$ cat src/rtl/fifo_serial_tx.sv
// fifo_serial_tx
//   Pulls one word at a time from a FIFO read port and sends it on a serial
//   line. Each frame is a start bit (0), the data bits LSB first, an even
//   parity bit and a stop bit (1). Every bit is held for CLKS_PER_BIT cycles.
//
// Ports
//   clk          rising-edge clock for all state
//   rst_n        synchronous active-low reset
//   enable       permits new FIFO reads and frame starts
//   fifo_empty   FIFO read-side empty flag
//   fifo_rd_en   registered one-cycle read request (high only in REQ)
//   fifo_rdata   FIFO read data, valid the cycle after fifo_rd_en
//   tx           registered serial line, idle high
//   busy         high whenever the FSM is not idle
//   frame_done   one-cycle pulse in the idle cycle after each stop bit
//   frame_count  completed frames, wraps 255 -> 0
module fifo_serial_tx #(
  parameter int WIDTH        = 4,
  parameter int CLKS_PER_BIT = 4
) (
  input  logic             clk,
  input  logic             rst_n,
  input  logic             enable,
  input  logic             fifo_empty,
  output logic             fifo_rd_en,
  input  logic [WIDTH-1:0] fifo_rdata,
  output logic             tx,
  output logic             busy,
  output logic             frame_done,
  output logic [7:0]       frame_count
);

  localparam int CNT_W = $clog2(CLKS_PER_BIT);
  localparam int IDX_W = (WIDTH > 1) ? $clog2(WIDTH) : 1;

  typedef enum logic [2:0] {
    IDLE, REQ, LOAD, START, DATA, PARITY, STOP
  } state_t;

  state_t             state, state_d;
  logic [CNT_W-1:0]   cnt, cnt_d;
  logic [IDX_W-1:0]   idx, idx_d;
  logic [WIDTH-1:0]   shreg;
  logic               par;
  logic               tx_d;
  logic               cnt_last;

  function automatic logic even_parity(input logic [WIDTH-1:0] w);
    return ^w;
  endfunction

  always_comb begin
    state_d  = state;
    cnt_d    = cnt;
    idx_d    = idx;
    cnt_last = (cnt == CNT_W'(CLKS_PER_BIT - 1));
    case (state)
      IDLE:   if (enable && !fifo_empty) state_d = REQ;
      REQ:    state_d = LOAD;
      LOAD: begin
        state_d = START;
        cnt_d   = '0;
        idx_d   = '0;
      end
      START: begin
        if (cnt_last) begin
          state_d = DATA;
          cnt_d   = '0;
        end else begin
          cnt_d = cnt + CNT_W'(1);
        end
      end
      DATA: begin
        if (cnt_last) begin
          cnt_d = '0;
          if (idx == IDX_W'(WIDTH - 1)) begin
            state_d = PARITY;
            idx_d   = '0;
          end else begin
            idx_d = idx + IDX_W'(1);
          end
        end else begin
          cnt_d = cnt + CNT_W'(1);
        end
      end
      PARITY: begin
        if (cnt_last) begin
          state_d = STOP;
          cnt_d   = '0;
        end else begin
          cnt_d = cnt + CNT_W'(1);
        end
      end
      STOP: begin
        if (cnt_last) begin
          state_d = IDLE;
          cnt_d   = '0;
        end else begin
          cnt_d = cnt + CNT_W'(1);
        end
      end
      default: state_d = IDLE;
    endcase

    // tx is registered, so it is derived from the state being entered. The
    // shift register is loaded on the LOAD->START edge, before DATA needs it.
    case (state_d)
      START:   tx_d = 1'b0;
      DATA:    tx_d = shreg[idx_d];
      PARITY:  tx_d = par;
      default: tx_d = 1'b1;
    endcase
  end

  always_ff @(posedge clk) begin
    if (!rst_n) begin
      state       <= IDLE;
      cnt         <= '0;
      idx         <= '0;
      shreg       <= '0;
      par         <= 1'b0;
      tx          <= 1'b1;
      fifo_rd_en  <= 1'b0;
      frame_done  <= 1'b0;
      frame_count <= 8'd0;
    end else begin
      state      <= state_d;
      cnt        <= cnt_d;
      idx        <= idx_d;
      tx         <= tx_d;
      fifo_rd_en <= (state_d == REQ);
      frame_done <= (state == STOP) && (state_d == IDLE);
      if ((state == STOP) && (state_d == IDLE))
        frame_count <= frame_count + 8'd1;
      // Read data arrives in LOAD; it is ignored at all other times.
      if (state == LOAD) begin
        shreg <= fifo_rdata;
        par   <= even_parity(fifo_rdata);
      end
    end
  end

  assign busy = (state != IDLE);

endmodule

$ cat config.mk
export PLATFORM = ihp-sg13g2
export DESIGN_NAME = fifo_serial_tx
export DESIGN_NICKNAME = d
export VERILOG_FILES = /design/src/rtl/fifo_serial_tx.sv
export SDC_FILE = /design/constraint.sdc
export NUM_CORES = 1
export LEC_CHECK = 0
export ABC_AREA = 1
export BUFFER_PORTS_ARGS = -buffer_cell sg13g2_buf_2
export CAP_MARGIN = 20
export CELL_PAD_IN_SITES_DETAIL_PLACEMENT = 2
export CELL_PAD_IN_SITES_GLOBAL_PLACEMENT = 2
export CORE_AREA = 20 20 97 100
export CTS_CLUSTER_DIAMETER = 150
export DETAILED_ROUTE_END_ITERATION = 10
export DIE_AREA = 0 0 117 120
export GPL_TIMING_DRIVEN = 0
export PLACE_DENSITY_LB_ADDON = 0.1
export RECOVER_POWER = 100
export SLEW_MARGIN = 10
export SYNTH_ARGS = -nofsm -noshare
export SYNTH_HDL_FRONTEND = slang
export SYNTH_SLANG_ARGS = --single-unit
$ cat constraint.sdc
create_clock -name clk -period 2.2 [get_ports clk]
set_input_delay 0 -clock clk [delete_from_list [all_inputs] [get_ports clk]]
set_output_delay 0 -clock clk [all_outputs]
set_load 0.005 [all_outputs]
$ cat ihp-sg13g2_excerpts/config.mk
# From ihp-sg13g2/config.mk (excerpt)
# A value set with ?= is a default, which the design's own settings replace.
export DONT_USE_CELLS += \
sg13g2_lgcp_1 \
sg13g2_sighold \
sg13g2_slgcp_1 \
sg13g2_dfrbp_2
export IO_PLACER_V ?= Metal2
export IO_PLACER_H ?= Metal3
export MIN_ROUTING_LAYER    ?= Metal2
export MAX_ROUTING_LAYER    ?= Metal5
$ cat ihp-sg13g2_excerpts/tech.lef
# From ihp-sg13g2/lef/sg13g2_tech.lef (excerpt)
LAYER Metal2
  TYPE ROUTING ;
  DIRECTION VERTICAL ;
  PITCH 0.48 ;
  WIDTH 0.20 ;
END Metal2
LAYER Metal3
  TYPE ROUTING ;
  DIRECTION HORIZONTAL ;
  PITCH 0.42 ;
  WIDTH 0.20 ;
END Metal3
LAYER Metal4
  TYPE ROUTING ;
  DIRECTION VERTICAL ;
  PITCH 0.48 ;
  WIDTH 0.20 ;
END Metal4
LAYER Metal5
  TYPE ROUTING ;
  DIRECTION HORIZONTAL ;
  PITCH 0.42 ;
  WIDTH 0.20 ;
END Metal5
# From ihp-sg13g2/lef/sg13g2_stdcell.lef (excerpt)
SITE CoreSite
  CLASS CORE ;
  SIZE 0.48 BY 3.78 ;
END CoreSite
$ cat ihp-sg13g2_excerpts/setRC.tcl
# From ihp-sg13g2/setRC.tcl (excerpt)
# Resistance in kohm and capacitance in pF, per um of wire. Final timing uses extracted values instead.
set_layer_rc -layer Metal2 -resistance 2.53519E-03 -capacitance 1.69121E-04
set_layer_rc -layer Metal3 -resistance 1.54329E-03 -capacitance 1.82832E-04
set_layer_rc -layer Metal4 -resistance 6.31424E-04 -capacitance 1.66454E-04
set_layer_rc -layer Metal5 -resistance 6.84051E-04 -capacitance 8.57431E-05
set_wire_rc -signal -resistance 2.07259E-03 -capacitance 1.73072E-04
set_wire_rc -clock -resistance 2.48603E-03 -capacitance 1.44812E-04
$ cat ihp-sg13g2_excerpts/cells.lib
/* An excerpt, not the whole library; the values are those that the flow read. It holds, for a
   selection of cell families, the type with the most instances after synthesis of the first run.
   Some cells of the worst setup path after synthesis of the first run are included. Delay tables
   are given for some arcs of that path, cut to the rows and columns near its slews and loads. The
   other tables are samples, cut to their first index points. Other cells, attributes and tables are
   omitted. */
/* ihp-sg13g2/lib/sg13g2_stdcell_typ_1p20V_25C.lib */
library (sg13g2_stdcell_typ_1p20V_25C) {
  delay_model : table_lookup;
  capacitive_load_unit (1,pf);
  leakage_power_unit : "1pW";
  time_unit : "1ns";
  voltage_unit : "1V";
  nom_temperature : 25;
  nom_voltage : 1.2;
  operating_conditions (sg13g2_stdcell_typ_1p20V_25C) {
    process : 1;
    temperature : 25;
    voltage : 1.2;
  }
  power_lut_template (POWER_7x7ds1) {
    variable_1 : input_transition_time;
    variable_2 : total_output_net_capacitance;
  }
  lu_table_template (TIMING_DELAY_7x7ds1) {
    variable_1 : input_net_transition;
    variable_2 : total_output_net_capacitance;
  }
  power_lut_template (passive_POWER_7x1ds1) {
    variable_1 : input_transition_time;
  }
  cell (sg13g2_and2_1) {
    area : 9.072;
    pin (X) {
      direction : "output";
      function : "(A*B)";
      max_capacitance : 0.3;
      timing () {
        related_pin : "A";
        timing_sense : positive_unate;
        timing_type : combinational;
        cell_rise (TIMING_DELAY_7x7ds1) {
          index_1 ("0.0186, 0.0966");
          index_2 ("0.001, 0.0234, 0.039");
          values ( \
            "0.0662975, 0.135082, 0.178785", \
            "0.0984872, 0.168245, 0.211872" \
          );
        }
      }
    }
    pin (A) {
      direction : "input";
      capacitance : 0.00254256;
    }
    pin (B) {
      direction : "input";
      capacitance : 0.00253612;
    }
  }
  cell (sg13g2_dfrbpq_1) {
    area : 48.9888;
    cell_leakage_power : 510.516;
    pin (Q) {
      direction : "output";
      function : "IQ";
      max_capacitance : 0.3;
      timing () {
        related_pin : "CLK";
        timing_sense : non_unate;
        timing_type : rising_edge;
        cell_rise (TIMING_DELAY_7x7ds1) {
          index_1 ("0.0186, 0.0966");
          index_2 ("0.001, 0.0234, 0.039");
          values ( \
            "0.156312, 0.221556, 0.264872", \
            "0.193883, 0.259702, 0.303134" \
          );
        }
      }
    }
    pin (CLK) {
      direction : "input";
      capacitance : 0.00276968;
      internal_power () {
        rise_power (passive_POWER_7x1ds1) {
          index_1 ("0.0186, 0.0966");
          values ( \
            "0.0110468, 0.0106605" \
          );
        }
      }
    }
    pin (D) {
      direction : "input";
      capacitance : 0.00141962;
    }
    pin (RESET_B) {
      direction : "input";
      capacitance : 0.00508666;
    }
    ff (IQ,IQN) {
      clear : "RESET_B'";
      clocked_on : "CLK";
      next_state : "D";
    }
  }
  cell (sg13g2_inv_1) {
    area : 5.4432;
    cell_leakage_power : 63.0032;
    pin (Y) {
      direction : "output";
      function : "!(A)";
      max_capacitance : 0.3;
    }
    pin (A) {
      direction : "input";
      capacitance : 0.00286745;
    }
  }
  cell (sg13g2_nand2_1) {
    area : 7.2576;
    cell_leakage_power : 81.2456;
    pin (Y) {
      direction : "output";
      function : "!(A*B)";
      max_capacitance : 0.3;
    }
    pin (A) {
      direction : "input";
      capacitance : 0.00288593;
    }
    pin (B) {
      direction : "input";
      capacitance : 0.00297812;
    }
  }
  cell (sg13g2_nand2_2) {
    area : 10.8864;
    pin (Y) {
      direction : "output";
      function : "!(A*B)";
      max_capacitance : 0.6;
      timing () {
        related_pin : "A";
        timing_sense : negative_unate;
        timing_type : combinational;
        cell_fall (TIMING_DELAY_7x7ds1) {
          index_1 ("0.0186, 0.0966, 0.174");
          index_2 ("0.001, 0.0468, 0.078");
          values ( \
            "0.027759, 0.128487, 0.194985", \
            "0.0486642, 0.169885, 0.237191", \
            "0.0604594, 0.205843, 0.277278" \
          );
        }
      }
    }
    pin (A) {
      direction : "input";
      capacitance : 0.00559162;
    }
    pin (B) {
      direction : "input";
      capacitance : 0.00571313;
    }
  }
  cell (sg13g2_nor2_1) {
    area : 7.2576;
    cell_leakage_power : 82.9235;
    pin (Y) {
      direction : "output";
      function : "!(A+B)";
      max_capacitance : 0.3;
      internal_power () {
        related_pin : "B";
        rise_power (POWER_7x7ds1) {
          index_1 ("0.0186, 0.0966");
          index_2 ("0.001, 0.0234, 0.039");
          values ( \
            "0.00214703, 0.00254861, 0.00255102", \
            "0.00206685, 0.00230515, 0.00233929" \
          );
        }
      }
    }
    pin (A) {
      direction : "input";
      capacitance : 0.00304068;
    }
    pin (B) {
      direction : "input";
      capacitance : 0.00291906;
    }
  }
  cell (sg13g2_nor3_2) {
    area : 16.3296;
    pin (Y) {
      direction : "output";
      function : "!(A+B+C)";
      max_capacitance : 0.6;
      timing () {
        related_pin : "C";
        timing_sense : negative_unate;
        timing_type : combinational;
        cell_rise (TIMING_DELAY_7x7ds1) {
          index_1 ("0.0186, 0.0966, 0.174");
          index_2 ("0.001, 0.0468, 0.078");
          values ( \
            "0.0462979, 0.253526, 0.390759", \
            "0.0695274, 0.282839, 0.420789", \
            "0.0837911, 0.313448, 0.451341" \
          );
        }
      }
    }
    pin (A) {
      direction : "input";
      capacitance : 0.00575969;
    }
    pin (B) {
      direction : "input";
      capacitance : 0.0057518;
    }
    pin (C) {
      direction : "input";
      capacitance : 0.00557185;
    }
  }
}
# Use of the excerpt's cells after synthesis of the first run
synth_cell_usage:
  columns: ["lib_cell", "n", "total_area_um2"]
  rows:
  - ["nor2_1", 24, 174.2]
  - ["dfrbpq_1", 23, 1126.7]
  - ["nand2_1", 22, 159.7]
  - ["inv_1", 22, 119.8]
  - ["nor3_2", 3, 49.0]
  - ["nand2_2", 3, 32.7]
  - ["and2_1", 1, 9.1]
  - ["types not in the excerpt (15)", 53, 520.7]
  - ["total", 151, 2191.8]

# Cell delays on the worst setup path before layout of the first run
# Ideal clock, no wire load.
synth_path_start:
  path_type: "reg2reg"
  launch_clock_arrival_ns: 0.0000
synth_arcs:
  columns: ["lib_cell", "pins", "edge_in_out", "in_slew_ns", "output_load_pF", "cell_delay_ns", "out_arrival_ns"]
  rows:
  - ["dfrbpq_1", "CLK -> Q", "rise -> rise", 0.0000, 0.0150, 0.1881, 0.1881]
  - ["nand2_2", "B -> Y", "rise -> fall", 0.0709, 0.0229, 0.1014, 0.2894]
  - ["nor2_2", "B -> Y", "fall -> rise", 0.0821, 0.0115, 0.0850, 0.3744]
  - ["nand2_2", "A -> Y", "rise -> fall", 0.0746, 0.0196, 0.0896, 0.4640]
  - ["nor3_2", "C -> Y", "fall -> rise", 0.0770, 0.0117, 0.1131, 0.5771]
  - ["nand2_2", "A -> Y", "rise -> fall", 0.1159, 0.0111, 0.0796, 0.6567]
  - ["nor3_2", "C -> Y", "fall -> rise", 0.0609, 0.0086, 0.0936, 0.7503]
  - ["and2_1", "A -> X", "rise -> rise", 0.0952, 0.0057, 0.1127, 0.8630]
  - ["nor3_2", "C -> Y", "rise -> fall", 0.0392, 0.0014, 0.0282, 0.8911]
synth_path_end:
  arrival_ns: 0.8911
  t_required_ns: 2.0760
  slack_ns: 1.1848

==> impl_metrics.ini, run 1 <==
[worst_setup_path]
crit_slowest_cell = nor3_1
path_class = reg -> reg
cp.depth = 8
crit_path_max_fanout = 7
path_cells = nand2_1 > nor2_1 > nand2_1 > nor3_1 > nand2_2 > nor3_2 > nor2_1 > nor3_2
required_ps = 2270
cp.arrival_ps = 1660
end_kind = register
slowest_delay_ps = 250
critical_path.top_delay_family = simple AND/OR/NAND/NOR gates
cp-start-kind = register
path_buf_inv = 0
r2r_cells = 8

[timing]
fmax_mhz = 628
tns_ps = 0
clock_skew_ps = 6.12
setup_viol = 0
finalHoldViolCount = 0
maxSlewHeadroom_pct = 87.7
tightestPinTransition_ps = 308
finalWorstSetupSlack_ps = 609
period_needed_ps = 1590
period_share_pct = 72.3
maxSlewViolCount = 0
rsz0062_at_grt = false
fanout_violations = 0

[logic_synthesis]
synth_cell_type_count = 22
syn_avg_cell_area_um2 = 14.5
synth_cells = 151
yosysWarnings = 1
ys_ff_latch = 23
synthFlopType = dfrbpq_1
yosysSeqAreaShare_pct = 51.4
syn_area_um2 = 2190

[power]
max-vdd-ir-drop_mv = 3.93
intPower_w = 0.000756
p_leak_nw = 199
powerDensity_nw_per_um2 = 365
p_clk_share_pct = 18.9
comb_power_share_pct = 14.4
power_frac_seq_pct = 66.8
switching_share_pct = 20.7
p_switching_w = 0.000197

[floorplan]
die_x_um = 117
floorplan.die.height_um = 120
die_area_um2 = 14000
start_util_pct = 37.7
core_um2 = 5810
rows = 20
nWellTaps = 0
ios = 20

[route]
dr_wl_metal4_um = 11
vias_per_cell = 5.13
drtIter0Drc = 50
wl_per_cell_um = 21.3
routed_wl_um = 4330
wl_metal2_um = 2490
drc = 0
vias = 1042
firstDrtPassIters = 4
wl_metal3_um = 1820
drtAntennaViolNets = 0

[placed_design]
place_hpwl_um = 3510
place.gp.congestion = 0.506
io_buffers = 19
dp_slack_ps = 946

[global_route]
grt_first_pass_wirelength_um = 7290
antenna_found_initial = 0
overflow = 0
grt_use_total_pct = 4.66
grt_pass1_vias = 1197
grt_max_degree = 9

[cells_and_area]
drive_gt1_share_pct = 6.90
mostFrequentLayoutCell = nor2_1
final_cell_mix = nor2_1, nand2_1, inv_1, dfrbpq_1, tiehi
antenna_cells = 0
syn2layout_area_growth_pct = 19.1
fin_nets = 212
final_core_util_pct = 45.0

[cts]
clk_latency_ps = 190
cts.clk_slew.worst_paths_ps = 40
htreeDepth = 2
cts_resized = 0
root_buffer = buf_4
tritoncts = done
clock-sinks = 23
cts_buffers = 5
cts_max_path_buffers = 2

[run]
drv_cap = 0

[status]
status = completed

[hold_path]
worstHoldPathCells = 3
min_path_type = in -> reg
==> what timing repair did <==
item                                    CTS  global route
setup buffers                             0             0
hold buffers                              2             0
endpoints found under the setup margin    0             0
hold endpoints to repair                  2             0
==> worst paths after layout <==
path                                                     to                   from  slack (ps)
worst max-delay path            frame_count[5]$_SDFFE_PN0P_    cnt[0]$_SDFFE_PN0P_         610
worst min-delay path                  fifo_rd_en$_SDFF_PN0_             fifo_empty           7
worst max register to register  frame_count[5]$_SDFFE_PN0P_    cnt[0]$_SDFFE_PN0P_         610
worst min register to register        shreg[0]$_SDFFE_PN0P_  shreg[0]$_SDFFE_PN0P_         300
==> power groups by stage <==
stage	combinational, W	clock (W)	sequential [W]
2_1_floorplan	0.0000940	0	0.000641
3_3_place_gp	0.000133	0	0.000645
3_5_place_dp	0.000141	0	0.000646
4_1_cts	0.000144	0.000188	0.000638
5_1_grt	0.000161	0.000205	0.000640
6_report	0.000137	0.000180	0.000636
==> cell type report <==
| class | count | area (µm²) |
|---|---|---|
| fillers | 416 | 3200 |
| flip-flops and latches | 23 | 1130 |
| multi-input cells | 103 | 902 |
| repair buffers | 24 | 203 |
| tie cells | 23 | 167 |
| inverters | 22 | 120 |
| clock buffers | 5 | 72.6 |
| plain buffers | 2 | 14.5 |
| clock inverters | 1 | 5.44 |
==> per-layer routing <==
metal	GRT usage [%]	up-vias	part of all wire, %
Metal1	-	581	-
Metal2	12.5	457	58
Metal3	6.96	4	42
Metal4	0	0	0.25
Metal5	0	-	0
==> stage by stage <==
| step | std cells | total power, W | cell area, µm² | hold WS, ps |
|---|---|---|---|---|
| final | 203 | 0.000953 | 2610 | 7.28 |
| after global routing | 203 | 0.00101 | 2610 | 13.8 |
| after CTS | 203 | 0.000970 | 2660 | 3.86 |
| after detailed placement | 195 | 0.000788 | 2550 | 188 |
| after global placement | 192 | 0.000778 | 2520 | 184 |
| after floorplan | 173 | 0.000735 | 2350 | 87.1 |
==> synth_stat cells, types with 2 or more instances <==
library cell	instances	area, µm²
dfrbpq_1	23	1130
a21oi_1	12	109
nor2_2	2	21.8
nand2b_1	2	18.1
nand3_1	6	54.4
nand2_1	22	160
nand2_2	3	32.7
nor2b_1	3	27.2
inv_1	22	120
xnor2_1	4	58.1
o21ai_1	5	45.4
nor4_1	2	21.8
buf_1	2	14.5
nor3_1	10	90.7
nor3_2	3	49.0
nor2_1	24	174
==> state kept, by name, indices dropped and copies added, names as in the netlist <==
register	cells
tx	1
frame_count	8
frame_done	1
idx	2
fifo_rd_en	1
par	1
cnt	2
state	3
shreg	4
==> worst min-delay path: stages <==
cell      delay (ps)
buf_2             50
nand2b_1          70
nor3_1            40
==> cells by family after synthesis <==
kind of cell	Yosys count	share of synthesized area [%]
flip-flops	23	51.4
XOR/XNOR	5	3.31
other	1	0.331
buffers and inverters	24	6.13
AND/OR/NAND/NOR	79	30.6
AO/OA/AOI/OAI	19	8.19
Note: power is estimated with default switching activity, not from simulation.
==> inputs of run 2 (changes only) <==
ABC_AREA = 0   (was 1)
CORE_AREA = 20 20 100 103   (was 20 20 97 100)
DIE_AREA = 0 0 120 123   (was 0 0 117 120)
clock period = 1.6 ns   (was 2.2 ns; I/O delays follow)
==> impl_metrics.ini, run 2 <==
[status]
status = completed

[cells_and_area]
largest_reg_flops = 8
largestRegisters = frame_count (8), shreg (4), state (3)
regMostFlops = frame_count
mostFrequentLayoutCell = buf_1
fin_area_um2 = 2730
drive_gt1_share_pct = 7.33
final_core_util_pct = 43.2
syn2layout_area_growth_pct = 21.3
final_cell_mix = buf_1, dfrbpq_1, tiehi
antenna_cells = 0
fin_nets = 200
final_cell_count_no_fill = 191

[timing]
period_share_pct = 92.3
holdWs_ps = 3.06
clock_skew_ps = 4.79
tightestPinTransition_ps = 490
maxSlewViolCount = 0
finalHoldViolCount = 0
setup_viol = 0
period_needed_ps = 1480
fmax_mhz = 677
fanout_violations = 0
maxSlewHeadroom_pct = 80.5

[logic_synthesis]
synthSimpleGateAreaFrac_pct = 22.6
syn_area_um2 = 2250
yosysWarnings = 1
syn_avg_cell_area_um2 = 16.8
synth_cells = 134
synth.top_cell.area_share_pct = 50.0
yosysTopAreaCell = dfrbpq_1
synth_compound_area_share_pct = 10.8
synthMuxAreaShare_pct = 4.92
synth_cell_type_count = 25
synth_commonest_cells = dfrbpq_1, and2_1, nand2_1, o21ai_1, nor2b_1
ys_ff_latch = 23
synth_area_leaders = dfrbpq_1, xnor2_1, and2_1
synthFlopType = dfrbpq_1
yosysMostFrequentCell = dfrbpq_1
synthXorXnorAreaFrac_pct = 7.09
yosysSeqAreaShare_pct = 50.0
synth_comb_area_leader = simple AND/OR/NAND/NOR gates

[power]
p_leak_nw = 229
powerDensity_nw_per_um2 = 480
max-vdd-ir-drop_mv = 2.43

[route]
wl_per_cell_um = 24.2
routed_wl_um = 4620
drtAntennaViolNets = 0
firstDrtPassIters = 4
drtIter0Drc = 46
drc = 0
vias_per_cell = 5.52
vias = 1054

[cts]
htreeDepth = 2
clock-sinks = 23
cts_buffers = 5
clk_latency_ps = 190
cts_max_path_buffers = 2
cts.clk_slew.worst_paths_ps = 50
root_buffer = buf_4
tritoncts = done

[placed_design]
place_inst = 181
place_hpwl_um = 3470
io_buffers = 19
post_dp_cell_area_um2 = 2630
place.gp.congestion = 0.489

[floorplan]
rows = 21
start_util_pct = 35.6
nWellTaps = 0
core_um2 = 6330
die_x_um = 120
ios = 20
floorplan.die.height_um = 123
die_area_um2 = 14800

[worst_setup_path]
required_ps = 1680
cp.arrival_ps = 1550
end_kind = register
path_class = reg -> reg
crit_path_max_fanout = 8
cp-start-kind = register

[run]
drv_cap = 0

[global_route]
antenna_found_initial = 0
grt_max_degree = 9
grt_pass1_vias = 1145
grt_use_total_pct = 4.44
overflow = 0
grt_first_pass_wirelength_um = 7240

[hold_path]
min_path_type = in -> reg
[run 2: cell types whose count changed after synthesis, sizes merged, moves of 4 or more]
cell / previous run / this run
o21ai: 5 / 12
xnor2: 4 / 9
nor2: 26 / 7
mux2: 0 / 4
nand2: 25 / 12
nor3: 13 / 4
inv: 22 / 6
nor2b: 3 / 10
buf: 2 / 6
a21oi: 12 / 5
and2: 1 / 14
[run 2: what timing repair did]
action	4_1_cts	5_1_grt
hold buffers	1	0
setup buffers	0	3
resized for setup	0	1
hold endpoints to repair	1	0
setup endpoints to repair	0	5
[run 2: power breakdown]
part | switching (W) | total (W) | internal (W)
combinational | 0.000129 | 0.000221 | 0.0000918
clock | 0.000128 | 0.000245 | 0.000117
sequential | 0.0000186 | 0.000845 | 0.000827
[run 2: worst paths after layout]
| check | cells past startpoint | slack [ps] | to | start |
|---|---|---|---|---|
| setup reg to reg | 9 | 120 | tx$_SDFF_PN1_ | state[2]$_SDFF_PN0_ |
| hold reg to reg | 2 | 350 | par$_SDFFE_PN0P_ | par$_SDFFE_PN0P_ |
| setup / recovery | 9 | 120 | tx$_SDFF_PN1_ | state[2]$_SDFF_PN0_ |
| hold / removal | 3 | 3 | fifo_rd_en$_SDFF_PN0_ | rst_n |
[run 2: worst max-delay path: stages, from the launching register on]
cell and delay, ps:
dfrbpq_1 200, buf_8 70, buf_1 150, nand3_1 120
buf_1 150, a21o_1 140, a221oi_1 210, mux4_1 190
nor2b_1 70, o21ai_1 60
[run 2: stage by stage]
| step | TNS, ps | worst slack [ps] | power (W) |
|---|---|---|---|
| after detailed placement | 0 | 38.9 | 0.00108 |
| after global placement | 0 | 241 | 0.00106 |
| final | 0 | 124 | 0.00131 |
| after global routing | -44.1 | -44.1 | 0.00137 |
| after floorplan | 0 | 438 | 0.00100 |
| after CTS | 0 | 13.5 | 0.00133 |
[run 2: cells by family after synthesis]
family | after synthesis
multiplexers | 5
AND/OR/NAND/NOR | 58
buffers and inverters | 12
XOR/XNOR | 11
AO/OA/AOI/OAI | 24
other | 1
flip-flops | 23
[run 2: metal layers]
metal	global-route usage, %	share of wire [%]	wire [µm]	vias to the layer above
Metal2	11.3	59	2710	474
Metal4	0	0.97	45	0
Metal3	6.90	40	1860	14
Metal5	0	0	0	-
Metal1	-	-	-	566
[run 2: final cells by class]
cell class / count / area (µm²)
Inverter: 6 / 32.7
Timing Repair Buffer: 29 / 232
Clock inverter: 1 / 5.44
Buffer: 6 / 59.9
Fill cell: 437 / 3590
Sequential cell: 23 / 1130
Tie cell: 23 / 167
Clock buffer: 5 / 72.6
Multi-Input combinational cell: 98 / 1030
==> inputs of run 3 (changes only) <==
CORE_AREA = 30 30 110 113   (was 20 20 100 103)
DIE_AREA = 0 0 140 143   (was 0 0 120 123)
==> impl_metrics.ini, run 3 (synthesized netlist as in run 2, its figures left out) <==
[power]
comb_power_share_pct = 16.6
max-vdd-ir-drop_mv = 3.36
intPower_w = 0.00104
p_leak_nw = 228
switching_share_pct = 21.2
powerDensity_nw_per_um2 = 480
total_power_w = 0.00132
power_frac_seq_pct = 64.2
p_clk_share_pct = 19.1
p_switching_w = 0.000279

[global_route]
grt_pass1_vias = 1159
antenna_found_initial = 0
overflow = 0
grt_max_degree = 9
grt_first_pass_wirelength_um = 7540
grt_use_total_pct = 3.38

[timing]
tightestPinTransition_ps = 491
clock_skew_ps = 6.06
tns_ps = 0
rsz0062_at_grt = false
period_needed_ps = 1440
maxSlewViolCount = 0
setup_viol = 0
period_share_pct = 89.8
maxSlewHeadroom_pct = 80.4
fmax_mhz = 696
finalHoldViolCount = 0
fanout_violations = 0

[placed_design]
place.gp.congestion = 0.483
place_inst = 181
io_buffers = 19
place_hpwl_um = 3680
post_dp_cell_area_um2 = 2630

[cells_and_area]
largestRegisters = frame_count (8), shreg (4), state (3)
drive_gt1_share_pct = 8.38
syn2layout_area_growth_pct = 21.7
final_cell_count_no_fill = 191
fin_nets = 200
fin_area_um2 = 2740
mostFrequentLayoutCell = buf_1
regMostFlops = frame_count
largest_reg_flops = 8
antenna_cells = 0
final_core_util_pct = 43.3
final_cell_mix = buf_1, dfrbpq_1, tiehi

[floorplan]
die_x_um = 140
start_util_pct = 35.6
floorplan.die.height_um = 143
rows = 21
nWellTaps = 0
core_um2 = 6330
die_area_um2 = 20000
ios = 20

[worst_setup_path]
r2r_cells = 8
cp-start-kind = register
slowest_delay_ps = 310
path_cells = buf_8 > buf_1 > inv_2 > o21ai_1 > a221oi_1 > mux4_1 > nor2b_1 > o21ai_1
path_common_cell = o21ai_1
crit_path_max_fanout = 8
required_ps = 1680
rrSetupSlack_ps = 160
cp.arrival_ps = 1520
crit_slowest_cell = mux4_1
path_class = reg -> reg
end_kind = register

[route]
wl_metal2_um = 2740
drtIter0Drc = 49
routed_wl_um = 4740
wl_metal3_um = 1960
firstDrtPassIters = 4
drtAntennaViolNets = 0
vias_per_cell = 5.61
wl_per_cell_um = 24.8
drc = 0
dr_wl_metal4_um = 28
vias = 1072

[hold_path]
worstHoldPathCells = 3
min_path_type = in -> reg

[cts]
tritoncts = done
cts.clk_slew.worst_paths_ps = 50
htreeDepth = 2
root_buffer = buf_4
clk_latency_ps = 200
clock-sinks = 23
cts_buffers = 5
cts_max_path_buffers = 2

[run]
drv_cap = 0

[status]
status = completed
## run 3: changes by cell type in the layout (fill, tap and decap cells not counted)
cell,before,now
inv_1,7,6
buf_1,26,25
inv_2,0,1
buf_4,5,6
## run 3: routing by layer
| metal | up-vias | global-route usage [%] | share of wire [%] |
|---|---|---|---|
| Metal3 | 10 | 4.99 | 41 |
| Metal1 | 566 | - | - |
| Metal5 | - | 0 | 0.13 |
| Metal4 | 2 | 0 | 0.59 |
| Metal2 | 494 | 9.03 | 58 |
## run 3: critical path: cells and delay by family, from the launching register on
kind / cells / cell delay (ps)
flops: 1 / 190
compound gates: 3 / 410
mux: 1 / 310
buf+inv: 3 / 330
simple gates: 1 / 70
## run 3: cell type report
class / count / area [µm²]
clock buffers: 5 / 72.6
repair buffers: 29 / 240
fillers: 441 / 3590
tie cells: 23 / 167
multi-input cells: 98 / 1030
inverters: 6 / 34.5
flip-flops and latches: 23 / 1130
plain buffers: 6 / 59.9
clock inverters: 1 / 5.44
## run 3: timing repair
action                                  CTS  global route
endpoints found under the setup margin    1             4
pin swaps                                 0             1
setup buffers                             0             3
gates resized for setup                   1             0
hold endpoints to repair                  1             0
hold buffers                              1             0
## run 3: path summary, 6_finish.rpt
| path | start | to |
|---|---|---|
| worst max register to register | state[2]$_SDFF_PN0_ | tx$_SDFF_PN1_ |
| worst max-delay path | state[2]$_SDFF_PN0_ | tx$_SDFF_PN1_ |
| worst min register to register | par$_SDFFE_PN0P_ | par$_SDFFE_PN0P_ |
| worst min-delay path | rst_n | fifo_rd_en$_SDFF_PN0_ |
## run 3: power by group through the flow
stage,Combinational [W],Clock [W],Sequential (W)
CTS,0.000224,0.000263,0.000845
detailed placement,0.000221,0,0.000856
floorplan,0.000152,0,0.000850
global placement,0.000206,0,0.000855
finish,0.000219,0.000252,0.000845
global route,0.000248,0.000284,0.000846
## run 3: stage by stage
| step | hold WS, ps | worst slack, ps |
|---|---|---|
| 3_3_place_gp | 201 | 243 |
| 4_1_cts | 3.08 | 9.43 |
| 3_5_place_dp | 203 | 15.9 |
| 2_1_floorplan | 82.0 | 438 |
| 5_1_grt | 8.28 | 8.88 |
| 6_report | 5.61 | 164 |
